===== src/rtl/edge_delay_monitor.sv =====
// Multi-channel edge monitor: each selected edge starts a per-channel delay,
// then fires a one-cycle pulse and queues the channel ID in an event FIFO.
//
// state    | meaning
// ---------+-------------------------------------------------------------
// ST_IDLE  | channel waiting for a selected edge on sig_in[c]
// ST_COUNT | delay running; fires when cnt reaches 0, then re-arms or idles
module edge_delay_monitor #(
    parameter int NCH   = 4,
    parameter int DLY_W = 8,
    parameter int DEPTH = 8,
    localparam int IDW  = (NCH > 1) ? $clog2(NCH) : 1,
    localparam int CW   = $clog2(DEPTH) + 1
) (
    input  logic             clk,
    input  logic             rst_n,
    input  logic [NCH-1:0]   sig_in,
    input  logic [2*NCH-1:0] edge_mode,
    input  logic [DLY_W-1:0] delay,
    input  logic             clr,
    output logic [NCH-1:0]   evt_pulse,
    output logic             evt_valid,
    output logic [IDW-1:0]   evt_id,
    input  logic             evt_ready,
    output logic [CW-1:0]    fifo_count,
    output logic [NCH-1:0]   overrun
);

    localparam int PW = $clog2(DEPTH);

    typedef enum logic {
        ST_IDLE  = 1'b0,
        ST_COUNT = 1'b1
    } ch_state_t;

    ch_state_t        state_q [NCH];
    ch_state_t        state_d [NCH];
    logic [DLY_W-1:0] cnt_q   [NCH];
    logic [DLY_W-1:0] cnt_d   [NCH];

    logic [NCH-1:0] sig_q;
    logic [NCH-1:0] det;
    logic [NCH-1:0] fire;
    logic [NCH-1:0] ovr_edge;
    logic [NCH-1:0] ovr_set;
    logic [NCH-1:0] pend_q;
    logic [NCH-1:0] pend_d;
    logic [NCH-1:0] req_oh;
    logic [NCH-1:0] grant;
    logic [IDW-1:0] req_id;
    logic           fifo_full;
    logic           push;
    logic           pop;

    logic [IDW-1:0] mem [DEPTH];
    logic [PW-1:0]  wr_ptr;
    logic [PW-1:0]  rd_ptr;

    always_comb begin
        det = '0;
        for (int c = 0; c < NCH; c++) begin
            det[c] = (edge_mode[2*c]   &  sig_in[c] & ~sig_q[c]) |
                     (edge_mode[2*c+1] & ~sig_in[c] &  sig_q[c]);
        end
    end

    // An edge landing on the fire cycle is not an overrun: fire and reload together.
    always_comb begin
        fire     = '0;
        ovr_edge = '0;
        for (int c = 0; c < NCH; c++) begin
            state_d[c] = state_q[c];
            cnt_d[c]   = cnt_q[c];
            case (state_q[c])
                ST_IDLE: begin
                    if (det[c]) begin
                        state_d[c] = ST_COUNT;
                        cnt_d[c]   = delay;
                    end
                end
                ST_COUNT: begin
                    if (cnt_q[c] == '0) begin
                        fire[c] = 1'b1;
                        if (det[c]) begin
                            cnt_d[c] = delay;
                        end else begin
                            state_d[c] = ST_IDLE;
                        end
                    end else begin
                        cnt_d[c] = cnt_q[c] - 1'b1;
                        if (det[c]) begin
                            ovr_edge[c] = 1'b1;
                        end
                    end
                end
                default: begin
                    state_d[c] = ST_IDLE;
                    cnt_d[c]   = '0;
                end
            endcase
        end
    end

    always_comb begin
        req_oh = '0;
        req_id = '0;
        for (int c = NCH - 1; c >= 0; c--) begin
            if (pend_q[c]) begin
                req_oh    = '0;
                req_oh[c] = 1'b1;
                req_id    = IDW'(c);
            end
        end
    end

    assign evt_valid = (fifo_count != '0);
    assign fifo_full = (fifo_count == CW'(DEPTH));
    assign pop       = evt_valid && evt_ready;
    assign push      = (pend_q != '0) && (!fifo_full || pop);
    assign grant     = push ? req_oh : '0;
    assign evt_id    = evt_valid ? mem[rd_ptr] : '0;

    // A fire onto a pend bit that is not leaving this cycle loses the event.
    assign pend_d  = (pend_q & ~grant) | fire;
    assign ovr_set = ovr_edge | (fire & pend_q & ~grant);

    always_ff @(posedge clk) begin
        if (!rst_n) begin
            sig_q      <= sig_in;
            pend_q     <= '0;
            evt_pulse  <= '0;
            overrun    <= '0;
            wr_ptr     <= '0;
            rd_ptr     <= '0;
            fifo_count <= '0;
            for (int c = 0; c < NCH; c++) begin
                state_q[c] <= ST_IDLE;
                cnt_q[c]   <= '0;
            end
        end else begin
            sig_q     <= sig_in;
            pend_q    <= pend_d;
            evt_pulse <= fire;
            overrun   <= (overrun & ~{NCH{clr}}) | ovr_set;
            for (int c = 0; c < NCH; c++) begin
                state_q[c] <= state_d[c];
                cnt_q[c]   <= cnt_d[c];
            end
            if (push) begin
                wr_ptr <= wr_ptr + 1'b1;
            end
            if (pop) begin
                rd_ptr <= rd_ptr + 1'b1;
            end
            case ({push, pop})
                2'b10:   fifo_count <= fifo_count + 1'b1;
                2'b01:   fifo_count <= fifo_count - 1'b1;
                default: fifo_count <= fifo_count;
            endcase
        end
    end

    always_ff @(posedge clk) begin
        if (rst_n && push) begin
            mem[wr_ptr] <= req_id;
        end
    end

endmodule


===== config.mk =====
export PLATFORM = asap7
export DESIGN_NAME = edge_delay_monitor
export DESIGN_NICKNAME = d
export VERILOG_FILES = /design/src/rtl/edge_delay_monitor.sv
export SDC_FILE = /design/constraint.sdc
export NUM_CORES = 1
export LEC_CHECK = 0
export BUFFER_PORTS_ARGS = -buffer_cell BUFx3_ASAP7_75t_R
export CAP_MARGIN = 20
export CORE_ASPECT_RATIO = 1.4
export CORE_MARGIN = 0.5
export CORE_UTILIZATION = 50
export CORNER = TC
export CTS_BUF_LIST = BUFx4_ASAP7_75t_R
export DETAILED_ROUTE_END_ITERATION = 7
export MAX_ROUTING_LAYER = M5
export PLACE_DENSITY = 0.8
export SLEW_MARGIN = 0
export SYNTH_ARGS = -nofsm -noshare
export SYNTH_HDL_FRONTEND = slang
export SYNTH_SLANG_ARGS = --single-unit

===== constraint.sdc =====
# times in ps, capacitances in fF
create_clock -name clk -period 330 [get_ports clk]
set_clock_uncertainty 20 [all_clocks]
set_input_delay 66 -clock clk [delete_from_list [all_inputs] [get_ports clk]]
set_output_delay 66 -clock clk [all_outputs]
set_load 5 [all_outputs]

===== asap7_excerpts/config.mk =====
# From asap7/config.mk (excerpt)
# A value set with ?= is a default, which the design's own settings replace.
export DONT_USE_CELLS          = *x1p*_ASAP7* *xp*_ASAP7*
export DONT_USE_CELLS          += SDF* ICG*
export PLACE_DENSITY ?= 0.60
export MIN_ROUTING_LAYER       ?= M2
export MIN_CLK_ROUTING_LAYER   ?= M4
export MAX_ROUTING_LAYER       ?= M7

===== asap7_excerpts/tech.lef =====
# From asap7/lef/asap7_tech_1x_201209.lef (excerpt)
LAYER M1
  TYPE ROUTING ;
  DIRECTION VERTICAL ;
  PITCH 0.036 ;
  WIDTH 0.018 ;
END M1
LAYER M2
  TYPE ROUTING ;
  DIRECTION HORIZONTAL ;
  WIDTH 0.018 ;
  PITCH 0.045 0.036 ;
END M2
LAYER M3
  TYPE ROUTING ;
  DIRECTION VERTICAL ;
  PITCH 0.036 ;
  WIDTH 0.018 ;
END M3
LAYER M4
  TYPE ROUTING ;
  DIRECTION HORIZONTAL ;
  PITCH 0.048 ;
  WIDTH 0.024 ;
END M4
LAYER M5
  TYPE ROUTING ;
  DIRECTION VERTICAL ;
  PITCH 0.048 ;
  WIDTH 0.024 ;
END M5
LAYER M6
  TYPE ROUTING ;
  DIRECTION HORIZONTAL ;
  PITCH 0.064 ;
  WIDTH 0.032 ;
END M6
LAYER M7
  TYPE ROUTING ;
  DIRECTION VERTICAL ;
  PITCH 0.064 ;
  WIDTH 0.032 ;
  TYPE ROUTING ;
  DIRECTION VERTICAL ;
END M7
# From asap7/lef/asap7sc7p5t_28_R_1x_220121a.lef (excerpt)
SITE asap7sc7p5t
  CLASS CORE ;
  SIZE 0.054 BY 0.270 ;
END asap7sc7p5t

===== asap7_excerpts/setRC.tcl =====
# From asap7/setRC.tcl (excerpt)
# Resistance in kohm and capacitance in fF, per um of wire. Final timing uses extracted values instead.
set_layer_rc -layer M2 -resistance 4.62311E-02 -capacitance 1.84542E-01
set_layer_rc -layer M3 -resistance 3.63251E-02 -capacitance 1.53955E-01
set_layer_rc -layer M4 -resistance 2.03083E-02 -capacitance 1.89434E-01
set_layer_rc -layer M5 -resistance 1.93005E-02 -capacitance 1.71593E-01
set_layer_rc -layer M6 -resistance 1.18619E-02 -capacitance 1.76146E-01
set_layer_rc -layer M7 -resistance 1.25311E-02 -capacitance 1.47030E-01
set_wire_rc -signal -resistance 3.23151E-02 -capacitance 1.73323E-01
set_wire_rc -clock -resistance 5.13971E-02 -capacitance 1.44549E-01

===== asap7_excerpts/cells.lib =====
/* Excerpt of the cell library that the flow read, with its values unchanged. Cells: for some kinds
   of gate, the type with the most instances after synthesis of the first run. It also covers part
   of the worst setup path after synthesis of the first run. Delay tables are given for some arcs of
   that path, cut to the rows and columns near its slews and loads. Of an arc's conditions, only
   those that set its delay on the path are kept. All files have the units and conditions of the
   first. Everything else is left out. */
/* asap7/lib/NLDM/asap7sc7p5t_AO_RVT_TT_nldm_211120.lib.gz */
library (asap7sc7p5t_AO_RVT_TT_nldm_211120) {
  delay_model : table_lookup;
  capacitive_load_unit (1,ff);
  leakage_power_unit : "1pW";
  time_unit : "1ps";
  voltage_unit : "1V";
  nom_temperature : 25;
  nom_voltage : 0.7;
  operating_conditions (PVT_0P7V_25C) {
    process : 1;
    temperature : 25;
    voltage : 0.7;
  }
  lu_table_template (delay_template_7x7_x1) {
    variable_1 : input_net_transition;
    variable_2 : total_output_net_capacitance;
  }
  cell (AO21x1_ASAP7_75t_R) {
    area : 0.08748;
    leakage_power () {
      value : 121.333;
    }
    pin (Y) {
      direction : output;
      function : "(A1 * A2) + (B)";
    }
    pin (A1) {
      direction : input;
      capacitance : 0.556025;
      rise_capacitance : 0.556025;
      fall_capacitance : 0.547479;
    }
    pin (A2) {
      direction : input;
      capacitance : 0.57002;
      rise_capacitance : 0.57002;
      fall_capacitance : 0.56961;
    }
    pin (B) {
      direction : input;
      capacitance : 0.570737;
      rise_capacitance : 0.56451;
      fall_capacitance : 0.570737;
    }
  }
  cell (AO22x2_ASAP7_75t_R) {
    area : 0.1458;
    pin (Y) {
      direction : output;
      function : "(A1 * A2) + (B1 * B2)";
      timing () {
        related_pin : "B2";
        timing_sense : positive_unate;
        timing_type : combinational;
        when : "(!A1 * A2 * B1)";
        cell_rise (delay_template_7x7_x1) {
          index_1 ("5, 10");
          index_2 ("1.44, 2.88, 5.76");
          values ( \
            "21.332, 25.1311, 31.6248", \
            "22.8768, 26.7289, 33.2076" \
          );
        }
      }
    }
    pin (A1) {
      direction : input;
      capacitance : 0.510194;
      rise_capacitance : 0.510194;
      fall_capacitance : 0.509148;
    }
    pin (A2) {
      direction : input;
      capacitance : 0.558678;
      rise_capacitance : 0.552116;
      fall_capacitance : 0.558678;
    }
    pin (B1) {
      direction : input;
      capacitance : 0.546109;
      rise_capacitance : 0.546109;
      fall_capacitance : 0.537744;
    }
    pin (B2) {
      direction : input;
      capacitance : 0.584891;
      rise_capacitance : 0.584861;
      fall_capacitance : 0.584891;
    }
  }
}
/* asap7/lib/NLDM/asap7sc7p5t_INVBUF_RVT_TT_nldm_220122.lib.gz */
library (asap7sc7p5t_INVBUF_RVT_TT_nldm_211120) {
  lu_table_template (delay_template_7x7_x1) {
    variable_1 : input_net_transition;
    variable_2 : total_output_net_capacitance;
  }
  cell (BUFx6f_ASAP7_75t_R) {
    area : 0.1458;
    pin (Y) {
      direction : output;
      function : "A";
      timing () {
        related_pin : "A";
        timing_sense : positive_unate;
        timing_type : combinational;
        cell_rise (delay_template_7x7_x1) {
          index_1 ("10, 20, 40");
          index_2 ("2.88, 5.76, 11.52");
          values ( \
            "16.4199, 18.8364, 23.095", \
            "19.7255, 22.1322, 26.3731", \
            "24.7103, 27.1907, 31.4782" \
          );
        }
      }
    }
    pin (A) {
      direction : input;
      capacitance : 1.20287;
      rise_capacitance : 1.20169;
      fall_capacitance : 1.20287;
    }
  }
  cell (INVx1_ASAP7_75t_R) {
    area : 0.04374;
    leakage_power () {
      value : 51.1588;
    }
    pin (Y) {
      direction : output;
      function : "!A";
      timing () {
        related_pin : "A";
        timing_sense : negative_unate;
        timing_type : combinational;
        cell_rise (delay_template_7x7_x1) {
          index_1 ("20, 40, 80");
          index_2 ("0.72, 1.44");
          values ( \
            "11.5932, 15.2686", \
            "15.6899, 20.6986", \
            "21.0838, 28.1233" \
          );
        }
      }
    }
    pin (A) {
      direction : input;
      capacitance : 0.619928;
      rise_capacitance : 0.619928;
      fall_capacitance : 0.619647;
    }
  }
}
/* asap7/lib/NLDM/asap7sc7p5t_OA_RVT_TT_nldm_211120.lib.gz */
library (asap7sc7p5t_OA_RVT_TT_nldm_211120) {
  lu_table_template (delay_template_7x7_x1) {
    variable_1 : input_net_transition;
    variable_2 : total_output_net_capacitance;
  }
  cell (OA21x2_ASAP7_75t_R) {
    area : 0.10206;
    pin (Y) {
      direction : output;
      function : "(A1 * B) + (A2 * B)";
      timing () {
        related_pin : "B";
        timing_sense : positive_unate;
        timing_type : combinational;
        when : "(A1 * !A2)";
        cell_rise (delay_template_7x7_x1) {
          index_1 ("5, 10, 20");
          index_2 ("1.44, 2.88");
          values ( \
            "21.7928, 25.4705", \
            "22.9436, 26.6196", \
            "25.2324, 28.9025" \
          );
        }
      }
    }
    pin (A1) {
      direction : input;
      capacitance : 0.554684;
      rise_capacitance : 0.547145;
      fall_capacitance : 0.554684;
    }
    pin (A2) {
      direction : input;
      capacitance : 0.584891;
      rise_capacitance : 0.583924;
      fall_capacitance : 0.584891;
    }
    pin (B) {
      direction : input;
      capacitance : 0.572654;
      rise_capacitance : 0.572654;
      fall_capacitance : 0.565111;
    }
  }
}
/* asap7/lib/NLDM/asap7sc7p5t_SEQ_RVT_TT_nldm_220123.lib */
library (asap7sc7p5t_SEQ_RVT_TT_nldm_220123) {
  lu_table_template (delay_template_7x7) {
    variable_1 : input_net_transition;
    variable_2 : total_output_net_capacitance;
  }
  cell (DFFHQNx1_ASAP7_75t_R) {
    area : 0.2916;
    leakage_power () {
      value : 229.737;
    }
    pin (QN) {
      direction : output;
      function : "IQN";
      timing () {
        related_pin : "CLK";
        timing_sense : non_unate;
        timing_type : rising_edge;
        cell_rise (delay_template_7x7) {
          index_1 ("5, 10");
          index_2 ("0.72, 1.44");
          values ( \
            "46.8856, 51.7585", \
            "48.6113, 53.4897" \
          );
        }
      }
    }
    pin (CLK) {
      direction : input;
      capacitance : 0.474736;
      rise_capacitance : 0.474467;
      fall_capacitance : 0.474736;
    }
    pin (D) {
      direction : input;
      capacitance : 0.558822;
      rise_capacitance : 0.558822;
      fall_capacitance : 0.555706;
    }
    ff (IQN,IQNN) {
      clocked_on : "CLK";
      next_state : "!D";
    }
  }
}
/* asap7/lib/NLDM/asap7sc7p5t_SIMPLE_RVT_TT_nldm_211120.lib.gz */
library (asap7sc7p5t_SIMPLE_RVT_TT_nldm_211120) {
  lu_table_template (delay_template_7x7_x1) {
    variable_1 : input_net_transition;
    variable_2 : total_output_net_capacitance;
  }
  cell (AND2x4_ASAP7_75t_R) {
    area : 0.1458;
    pin (Y) {
      direction : output;
      function : "(A * B)";
      timing () {
        related_pin : "B";
        timing_sense : positive_unate;
        timing_type : combinational;
        cell_rise (delay_template_7x7_x1) {
          index_1 ("20, 40");
          index_2 ("2.88, 5.76");
          values ( \
            "23.3771, 26.9482", \
            "28.2726, 31.9331" \
          );
        }
      }
    }
    pin (A) {
      direction : input;
      capacitance : 1.02282;
      rise_capacitance : 1.02282;
      fall_capacitance : 1.00014;
    }
    pin (B) {
      direction : input;
      capacitance : 0.986417;
      rise_capacitance : 0.98545;
      fall_capacitance : 0.986417;
    }
  }
  cell (NAND2x1_ASAP7_75t_R) {
    area : 0.08748;
    leakage_power () {
      value : 91.2355;
    }
    pin (Y) {
      direction : output;
      function : "(!A) + (!B)";
    }
    pin (A) {
      direction : input;
      capacitance : 0.990183;
      rise_capacitance : 0.990183;
      fall_capacitance : 0.953971;
    }
    pin (B) {
      direction : input;
      capacitance : 0.990331;
      rise_capacitance : 0.988843;
      fall_capacitance : 0.990331;
    }
  }
  cell (XNOR2x1_ASAP7_75t_R) {
    area : 0.17496;
    pin (Y) {
      direction : output;
      function : "(A * B) + (!A * !B)";
      timing () {
        related_pin : "B";
        timing_sense : positive_unate;
        timing_type : combinational;
        when : "A";
        cell_rise (delay_template_7x7_x1) {
          index_1 ("10, 20");
          index_2 ("0.72, 1.44");
          values ( \
            "20.511, 22.589", \
            "22.8288, 24.8575" \
          );
        }
      }
    }
    pin (A) {
      direction : input;
      capacitance : 1.51956;
      rise_capacitance : 1.48636;
      fall_capacitance : 1.51956;
    }
    pin (B) {
      direction : input;
      capacitance : 1.51635;
      rise_capacitance : 1.50544;
      fall_capacitance : 1.51635;
    }
  }
}

Yosys cells after proc, flatten, opt, wreduce, memory -nomap -nowiden
Memories as Yosys holds them, arrays and structs flattened. A register that Yosys moved wholly into a read port is not among the register bits.
Cells that the tools add are included.

cells by class
  add/subtract/negate cells = 8
  reductions and logical operators = 12
  mux-type cells = 65
  equal/unequal tests = 3
  bitwise operators = 49

operators by type and width
  kind                                                                   count
  8-bit two-way mux                                                      12
  8-bit case mux with 2 select lines                                     4
  8-bit logical NOT                                                      4
  1-bit two-way mux                                                      32
  8-bit by 1-bit subtractor with 8-bit output, second input constant     4
  4-bit two-way mux                                                      5
  1-bit bitwise AND                                                      16
  4-bit bitwise AND                                                      4
  1-bit NOT                                                              12
  1-bit OR                                                               12
  4-bit OR                                                               3
  2-bit two-way mux                                                      5
  4-bit NOT                                                              2
  1-bit case mux with 2 select lines                                     4
  4-bit case mux with 2 select lines                                     1
  4-bit nonzero test                                                     2
  3-bit by 1-bit adder with 3-bit output, second input constant          2
  3-bit two-way mux                                                      2
  4-bit by 1-bit adder with 4-bit output, second input constant          1
  4-bit equality test, second input constant                             1
  4-bit by 1-bit subtractor with 4-bit output, second input constant     1
  1-bit logical AND                                                      3
  2-bit by 1-bit equality test with 1-bit output, second input constant  1
  2-bit equality test, second input constant                             1
  other kinds (3)                                                        3

word-level totals
  register bits = 26
  bits of input ports = 24
  output and inout bits = 15
  logic and storage cells = 147
  memories kept = 3
  bits in writable memories = 52

memories
  name     depth  width  read ports  clocked after Yosys merged registers in  wr ports  RTL line  source
  cnt_q    4      8      4           0                                        4         38        logic [DLY_W-1:0] cnt_q [NCH];
  mem      8      2      1           1                                        1         55        logic [IDW-1:0] mem [DEPTH];
  state_q  4      1      4           0                                        4         36        ch_state_t state_q [NCH];

Longest topological paths before layout
Gate-level depths: netlist of the first run.

  depth in word-level cells = 9
  mapped depth = 10
  gate-level depth less buffers = 8

Worst setup path before layout of the first run
No wires, ideal clock.

  path kind = reg-to-reg
  start = register pend_q[0]
  end = register fifo_count[2]
  cell stages (with the launch flop) = 11
  setup time = 14.9 ps
  buffers on the path = 2
  arrival time = 280.2 ps
  data required time = 295.1 ps
  period minus slack after synthesis = 315.1 ps
  slack = 14.9 ps
  cells stage by stage = DFFHQNx1 -> BUFx6f -> AND4x2 -> OA211x2 -> BUFx6f -> FAx1 -> INVx1 -> OA21x2 -> AO22x2 -> XNOR2x1 -> AND2x4

on the way
  word-level cells in the longest chain between the ends = 4
  elaborated cells between the ends (all ways) = 6
  those cells by class = eq/ne (2); mux (1); reduce/logical (3)

RTL lines
  item                                                                                          RTL line  source
  from (decl)                                                                                   46        logic [NCH-1:0] pend_q;
  from (signal assigned)                                                                        142       pend_q <= pend_d;
  4-bit nonzero test *                                                                          119       assign push = (pend_q != '0) && (!fifo_full || pop);
  1-bit logical AND *                                                                           119
  2-bit by 1-bit equality test with 1-bit output / 2-bit equality test (equally long branches)  155       case ({push, pop})
  4-bit case mux with 2 select lines / 2-bit nonzero test (equally long branches)               --
  to (signal assigned)                                                                          156       2'b10: fifo_count <= fifo_count + 1'b1;
  to (signal assigned)                                                                          157       2'b01: fifo_count <= fifo_count - 1'b1;
  to (signal assigned)                                                                          158       default: fifo_count <= fifo_count;
  to (decl)                                                                                     25        output logic [CW-1:0] fifo_count,

Mark *: on every way between the ends. The rest lies on a longest branch, timed or not.
A chain may end at the register's enable or synchronous reset.

Cells and area after synthesis of the first run, for the excerpt's cell types
instances and area
  cell type         count  total area (µm²)
  DFFHQNx1          81     23.620
  INVx1             47     2.056
  AO21x1            38     3.324
  NAND2x1           34     2.974
  OA21x2            33     3.368
  AND2x4            4      0.583
  XNOR2x1           3      0.525
  AO22x2            2      0.292
  BUFx6f            2      0.292
  other types (30)  230    24.815
  all cells         474    61.848

Worst setup path after synthesis of the first run, arc by arc
No wires, ideal clock.

start of the path
  path kind = reg-to-reg
  launch clock arrival = 0.0 ps

arc by arc
  cell type  timing arc  edge in and out  input slew (ps)  load (fF)  arc delay (ps)
  DFFHQNx1   CLK to QN   rise to rise     0.0              1.20       48.4
  BUFx6f     A to Y      rise to rise     22.5             5.07       22.2
  AND4x2     C to Y      rise to rise     12.1             2.40       40.0
  OA211x2    B to Y      rise to rise     21.5             1.20       30.2
  BUFx6f     A to Y      rise to rise     14.2             3.16       18.0
  FAx1       CI to CON   rise to fall     9.1              1.13       17.9
  INVx1      A to Y      fall to rise     39.1             0.57       14.5
  OA21x2     B to Y      rise to rise     16.0             0.58       22.1
  AO22x2     B2 to Y     rise to rise     8.8              1.51       22.7
  XNOR2x1    B to Y      rise to rise     13.6             0.99       22.1
  AND2x4     B to Y      rise to rise     26.1             0.56       22.0

at the end point
  arrival time = 280.2 ps
  data required time = 295.1 ps
  slack = 14.9 ps

==> results of run 1 <==
-- routing by layer --
layer | vias up | part of all wire [%]
M3 | 165 | 55
M6 | 0 | 0
M1 | 1752 | -
M2 | 2343 | 37
M7 | - | 0
M5 | 0 | 2.3
M4 | 29 | 5.3
-- through the flow --
step | hold slack [ps] | area, µm² | std cells
2_1_floorplan | 30.3 | 61.8 | 474
5_1_grt | 5.01 | 69.3 | 622
3_3_place_gp | 31.9 | 67.0 | 596
4_1_cts | 2.47 | 69.2 | 621
6_report | 8.05 | 69.3 | 622
3_5_place_dp | 32.3 | 67.0 | 596
-- synthesized netlist by cell type (all sizes together) (10+ instances only) --
cell type  count
AO32          10
AO21          42
BUF           18
AOI21         21
OA211         18
OA21          33
DFFHQN        81
NOR2          25
AND3          32
NAND2         35
AND4          11
INV           47
AND2          36
-- area by class of cell --
class	instances	area (µm²)
timing repair buffer	55	4.72
inverter	47	2.07
tap	96	2.80
clock inverter	6	0.423
fill	649	51.8
clock buffer	9	0.919
sequential	81	23.6
multi-input combinational	328	34.7
-- sequential cells by signal, indices dropped and copies added, names as in the netlist, named ones only --
| register | cells |
|---|---|
| rd_ptr | 3 |
| wr_ptr | 3 |
| cnt_q | 32 |
| sig_q | 4 |
| state_q | 4 |
| pend_q | 4 |
| mem | 16 |
| evt_pulse | 4 |
| overrun | 4 |
| fifo_count | 4 |
-- worst register-to-register path, stage by stage, from the launching register on --
cell      delay, ps
DFFHQNx1         65
AND4x2           46
OA211x2          38
FAx1             24
INVx1            14
OA21x2           23
AO22x2           23
XNOR2x1          23
AND2x4           20
-- report_power, final --
group | leakage [nW] | switching, mW | internal, mW
Combinational | 43.3 | 0.184 | 0.189
Clock | 1.51 | 0.102 | 0.0559
Sequential | 18.1 | 0.0412 | 0.348
Total | 62.9 | 0.327 | 0.593
-- logic make-up (layout without fill, tap and decap cells) --
logic type	count (synthesis)	in the layout	share of synthesized area (%)
and+or+nand+nor	166	166	25.8
AOI/OAI and AO/OA	151	151	27.3
DFF	81	81	38.2
buffers and inverters	65	117	5.70
xor gates and xnor gates	10	10	2.66
adders and majority gates	1	1	0.330
-- cell usage in the layout, fill, tap and decap left out, types with 3 or more instances in the layout --
cell       n
AND4x1    10
AOI21x1   21
DFFHQNx1  79
AO21x2     4
XNOR2x1    3
AO32x1    10
AND2x4     4
OR4x1      3
AOI211x1   9
OA211x2   18
BUFx3     44
XNOR2x2    4
OA21x2    33
AO22x1     4
AND2x2    32
INVx2      4
BUFx2     10
XOR2x2     3
AND5x2     3
OR3x1      9
AO221x1    3
OAI21x1    5
AND3x1    30
NOR2x1    25
AO21x1    38
NAND2x1   34
INVx1     46
OR2x2      8
BUFx4      9
-- worst max-delay path by stage --
stage	cells past startpoint	startpoint	slack, ps	end
finish	6	flip-flop	-25	evt_id[1]
floorplan	10	pend_q[0]	15	fifo_count[2]
global route	6	flip-flop	-36	evt_id[0]
CTS	6	flip-flop	-26	evt_id[1]
global placement	8	pend_q[2]	31	fifo_count[2]
detailed placement	8	pend_q[2]	23	fifo_count[2]
-- timing repair --
action / 4_1_cts / 5_1_grt
gates resized for setup: 3 / 3
endpoints found under the setup margin: 3 / 3
hold buffers: 8 / 1
setup buffers: 1 / 0
hold endpoints to repair: 4 / 1
pin swaps: 11 / 0
gates cloned: 1 / 0
==> flow_summary.ini, run 1 <==
[run_status]
status = finished, violations left
violations = negative setup slack

[critical_path]
crit_type = flip-flop to output pin
reg2reg_depth = 8
cp_num_buf_inv = 2
crit_arrival_ps = 269
end_kind = output pin
r2r_end = fifo_count[2]
path_cells = BUFx6f, NAND2x1, OA211x2, OR3x1, AND3x1, BUFx3
rr_startpoint = pend_q[2]
path_delay_family = flip-flops
cp_slowest_cell = DFFHQNx1
worst-r2r-setup-slack_ps = 24
start_kind = flip-flop
critPathRequiredTime_ps = 244
cp_max_fo = 8
worst_path_largest_cell_delay_ps = 61

[cts]
clk_path_buf_depth = 2
cts_htree_levels = 3
clock_latency_ps = 64
root_buffer = BUFx4
cts_tree = done
cts-buffers-inserted = 9
clk_pin_slew_ps = 26
clock-sinks = 81

[timing]
fmax_ghz = 2.82
slew_headroom_pct = 60.6
finalCritPeriodShare_pct = 107
hold_viol_final = 0
min_period_ps = 355
tightest_slew_ps = 126
fin_ws_ps = -24.7
rsz0062_at_grt = yes
drv_slew = 0
setup_tns_ps = -48.9
finalSetupViolCount = 2

[global_routing]
grtUsagem2_pct = 19.1
grt.busiest_layer = M3
grt_pass1_vias = 4081
grtUsagem4_pct = 1.96
grt_usage_pct = 12.1
grt_max_degree = 54
m3_usage_pct = 20.8
grt_pass1_wl_um = 1790
grt_overflow = 0

[drt]
wl_m4_um = 57
wl_per_cell_um = 1.72
drc_errors = 0
wl_m2_um = 399
drtAntennaViolNets = 0
drt-total-wl_um = 1070
vias_per_cell = 6.90
wl_m3_um = 589
drtIter0Drc = 83
drtPass1Iterations = 4
dr_total_vias = 4289

[floorplan]
start_util_pct = 51.1
dieArea_um2 = 147
pin_count = 39
fp.dieW_um = 10.4
die_y_um = 14.2
row_count = 48
core-area_um2 = 121

[synthesis]
ys_ff_latch = 81
syn_inst = 474
syn_avg_cell_area_um2 = 0.130
synth_nets = 499
ys_seq_area_share_pct = 38.2
yosys.area.top_type = DFFHQNx1
synth.top_cells.by_area = DFFHQNx1 38%, OA21x2 5.4%, AO21x1 5.4%
yosysTopAreaCellShare_pct = 38.2
ys.flop_type = DFFHQNx1
ys_warn_count = 1
synth_cell_types = 39
synthArstFlopShare_pct = 0
syn_area_um2 = 61.8

[min_path]
hp-start = delay[3]
hold_class = primary input to flip-flop
min_path_cells = 3
min_to = cnt_q[0][3]

[pwr]
p_leak_nw = 62.9
finalPower_uw = 920
powerDensity_nw_per_um2 = 13300
ir_worst_vdd_v = 0.00534

[job]
cap_violations = 0

[placed_design]
dp_hpwl_um = 803
gp_congestion = 0.584
dp_worst_setup_slack_ps = 23.3
port_buffers = 38

[layout]
utilization_pct = 57.2
drive_gt1_share_pct = 36.1
antenna_cells = 0
layout.nets = 547
syn_to_final_growth_pct = 12.0
No activity file was read; power rests on OpenSTA's default activity.
==> inputs of run 2 (changes only) <==
--- a/config.mk
+++ b/config.mk
@@ -5,6 +5,7 @@
 export SDC_FILE = /design/constraint.sdc
 export NUM_CORES = 1
 export LEC_CHECK = 0
+export ABC_AREA = 1
 export BUFFER_PORTS_ARGS = -buffer_cell BUFx3_ASAP7_75t_R
 export CAP_MARGIN = 20
 export CORE_ASPECT_RATIO = 1.4
==> constraint.sdc (replaced) <==
# times in ps, capacitances in fF
create_clock -name clk -period 356 [get_ports clk]
set_clock_uncertainty 20 [all_clocks]
set_input_delay 71.2 -clock clk [delete_from_list [all_inputs] [get_ports clk]]
set_output_delay 71.2 -clock clk [all_outputs]
set_load 5 [all_outputs]
==> run 2 against run 1 <==
Against the previous run: the flow still finishes with violations (negative setup slack); final cell count grew 26%; sequential share of layout area shrank 6.1 points; routed wire length grew 17%; worst setup slack gained 22 ps; count of clock-buffer cells in the layout is the same; critical path depth is the same; power grew 3.1%; synthesized cell count grew 31%; global-route usage shrank 0.26 points; core utilization shrank 0.46 points; via count grew 15%.
==> flow_summary.ini, run 2 <==
[run_status]
status = finished, violations left
violations = negative setup slack

[layout]
layout_commonest_cell = NOR2x1
mostFrequentLayoutCells = 102 x NOR2x1, 88 x INVx1, 81 x DFFHQNx1, 73 x AOI21x1, 54 x BUFx3
syn_to_final_growth_pct = 10.7
fin_cells = 783
utilization_pct = 56.8
drive_gt1_share_pct = 20.2
antenna_cells = 0
fill_cells = 760
top_regs = cnt_q: 32 flops, mem: 16 flops
largest_register_ff_count = 32
layout.nets = 697
regMostFlops = cnt_q

[pwr]
ir_worst_vdd_v = 0.00699
powerDensity_nw_per_um2 = 11300
p_leak_nw = 70.5

[floorplan]
pin_count = 39
core-area_um2 = 148
fp.dieW_um = 11.4
dieArea_um2 = 178
die_y_um = 15.6
start_util_pct = 51.3
row_count = 53

[synthesis]
ys_seq_area_share_pct = 31.1
syn_area_um2 = 76.0
yosys.area.top_type = DFFHQNx1
synth_commonest_cells = 102 x NOR2x1, 91 x INVx1, 81 x DFFHQNx1
synthArstFlopShare_pct = 0
syn_inst = 623
yosysMostFrequentCell = NOR2x1
ys_warn_count = 1
ys.flop_type = DFFHQNx1
synth.top_cells.by_area = DFFHQNx1 31%, NOR2x1 12%, AOI21x1 11%
synth_nets = 648
syn_avg_cell_area_um2 = 0.122
ys_ff_latch = 81
yosysTopAreaCellShare_pct = 31.1
synth_cell_types = 29

[critical_path]
crit_arrival_ps = 267
critPathRequiredTime_ps = 265
start_kind = flip-flop
crit_type = flip-flop to output pin
end_kind = output pin
cp_max_fo = 5

[cts]
postCtsSetupBuffers = 0
cts_tree = done
clock-sinks = 81
root_buffer = BUFx4
cts_htree_levels = 3
cts-buffers-inserted = 9
clk_path_buf_depth = 2
clock_latency_ps = 65
clk_pin_slew_ps = 27

[global_routing]
grt_max_degree = 40
grt_overflow = 0
grt_pass1_wl_um = 2160
grt_usage_pct = 11.8
grt_pass1_vias = 5071

[placed_design]
port_buffers = 38
dp.cells = 759
gp_congestion = 0.542
dp_hpwl_um = 1010

[job]
cap_violations = 0

[drt]
wl_per_cell_um = 1.61
vias_per_cell = 6.30
drtAntennaViolNets = 0
wl_m4_um = 61
wl_m2_um = 444
dr_total_vias = 4934
wl_m3_um = 726
drc_errors = 0
drtPass1Iterations = 2
drtIter0Drc = 52
drt-total-wl_um = 1260

[timing]
fmax_ghz = 2.79
finalCritPeriodShare_pct = 101
drv_slew = 0
hold_viol_final = 0
min_period_ps = 358
slew_headroom_pct = 49.9
finalSetupViolCount = 2
tightest_slew_ps = 160
fin_ws_ps = -2.43
rsz0062_at_grt = yes

[min_path]
hold_class = primary input to flip-flop
==> run 2: cell types whose count changed after synthesis, sizes merged, moves of 18 or more <==
cell,change
OA21,-22
NOR2,+78
OA211,-18
AND3,-18
AND2,-21
INV,+45
NAND3,+35
OAI21,+39
AOI21,+52
NAND2,+25
==> run 2: worst max-delay path, cell delays in order, from the launching register on <==
cell,delay [ps]
DFFHQNx1,74
INVx2,18
AO21x1,26
AO21x1,22
AO21x1,22
AOI21x1,13
BUFx3,26
==> run 2: cell families after synthesis <==
group / share of synthesized area, %
simple gates: 31.8
compound gates: 25.5
buf+inv: 8.59
flops: 31.1
xor+xnor: 2.74
fa+ha+maj: 0.268
==> run 2: worst paths after layout <==
path	start	end	slack (ps)	depth (start not counted)
worst max-delay path	flip-flop	evt_id[1]	-2	6
worst min-delay path	delay[6]	cnt_q[2][6]	10	3
worst max register to register	pend_q[0]	mem[0][0]	38	7
worst min register to register	mem[1][0]	mem[1][0]	31	1
==> run 2: layout make-up <==
class | count | area [µm²] | area share (%)
multi-input combinational | 424 | 45.9 | 54.5
sequential | 81 | 23.6 | 28.0
timing repair buffer | 64 | 5.66 | 6.72
inverter | 92 | 4.17 | 4.95
tap | 106 | 3.09 | 3.67
clock buffer | 9 | 0.919 | 1.09
clock inverter | 7 | 0.860 | 1.02
==> run 2: through the flow <==
step / power [mW] / hold slack [ps] / setup WS, ps / setup TNS (ps) / instance area [µm²]
6_report: 0.949 / 10.5 / -2.43 / -4.45 / 84.2
5_1_grt: 0.981 / 7.98 / -13.0 / -25.5 / 84.2
4_1_cts: 0.951 / 0.321 / -3.79 / -7.38 / 84.1
3_5_place_dp: 0.796 / 32.2 / 37.8 / 0 / 81.8
3_3_place_gp: 0.789 / 31.8 / 44.4 / 0 / 81.8
2_1_floorplan: 0.732 / 29.5 / 46.6 / 0 / 76.0
==> run 2: routing by layer <==
metal  GRT usage, %  vias up  part of all wire, %
M3             21.4      157                   58
M1                -     2089                    -
M4             2.03       30                  4.9
M2             17.7     2658                   35
M7                -        -                    0
M5             2.43        0                  1.9
M6                -        0                    0
==> run 2: timing repair <==
action                     4_1_cts  5_1_grt
hold buffers                     7        1
resized for setup                2        0
pin swaps                        1        0
hold endpoints to repair         4        1
gates cloned                     0        0
setup endpoints to repair        2        2
==> run 2: report_power, final <==
part           switching (mW)  internal, mW  leakage [nW]
clock                   0.106        0.0566          1.86
combinational           0.261         0.164          50.7
sequential             0.0339         0.327          18.0
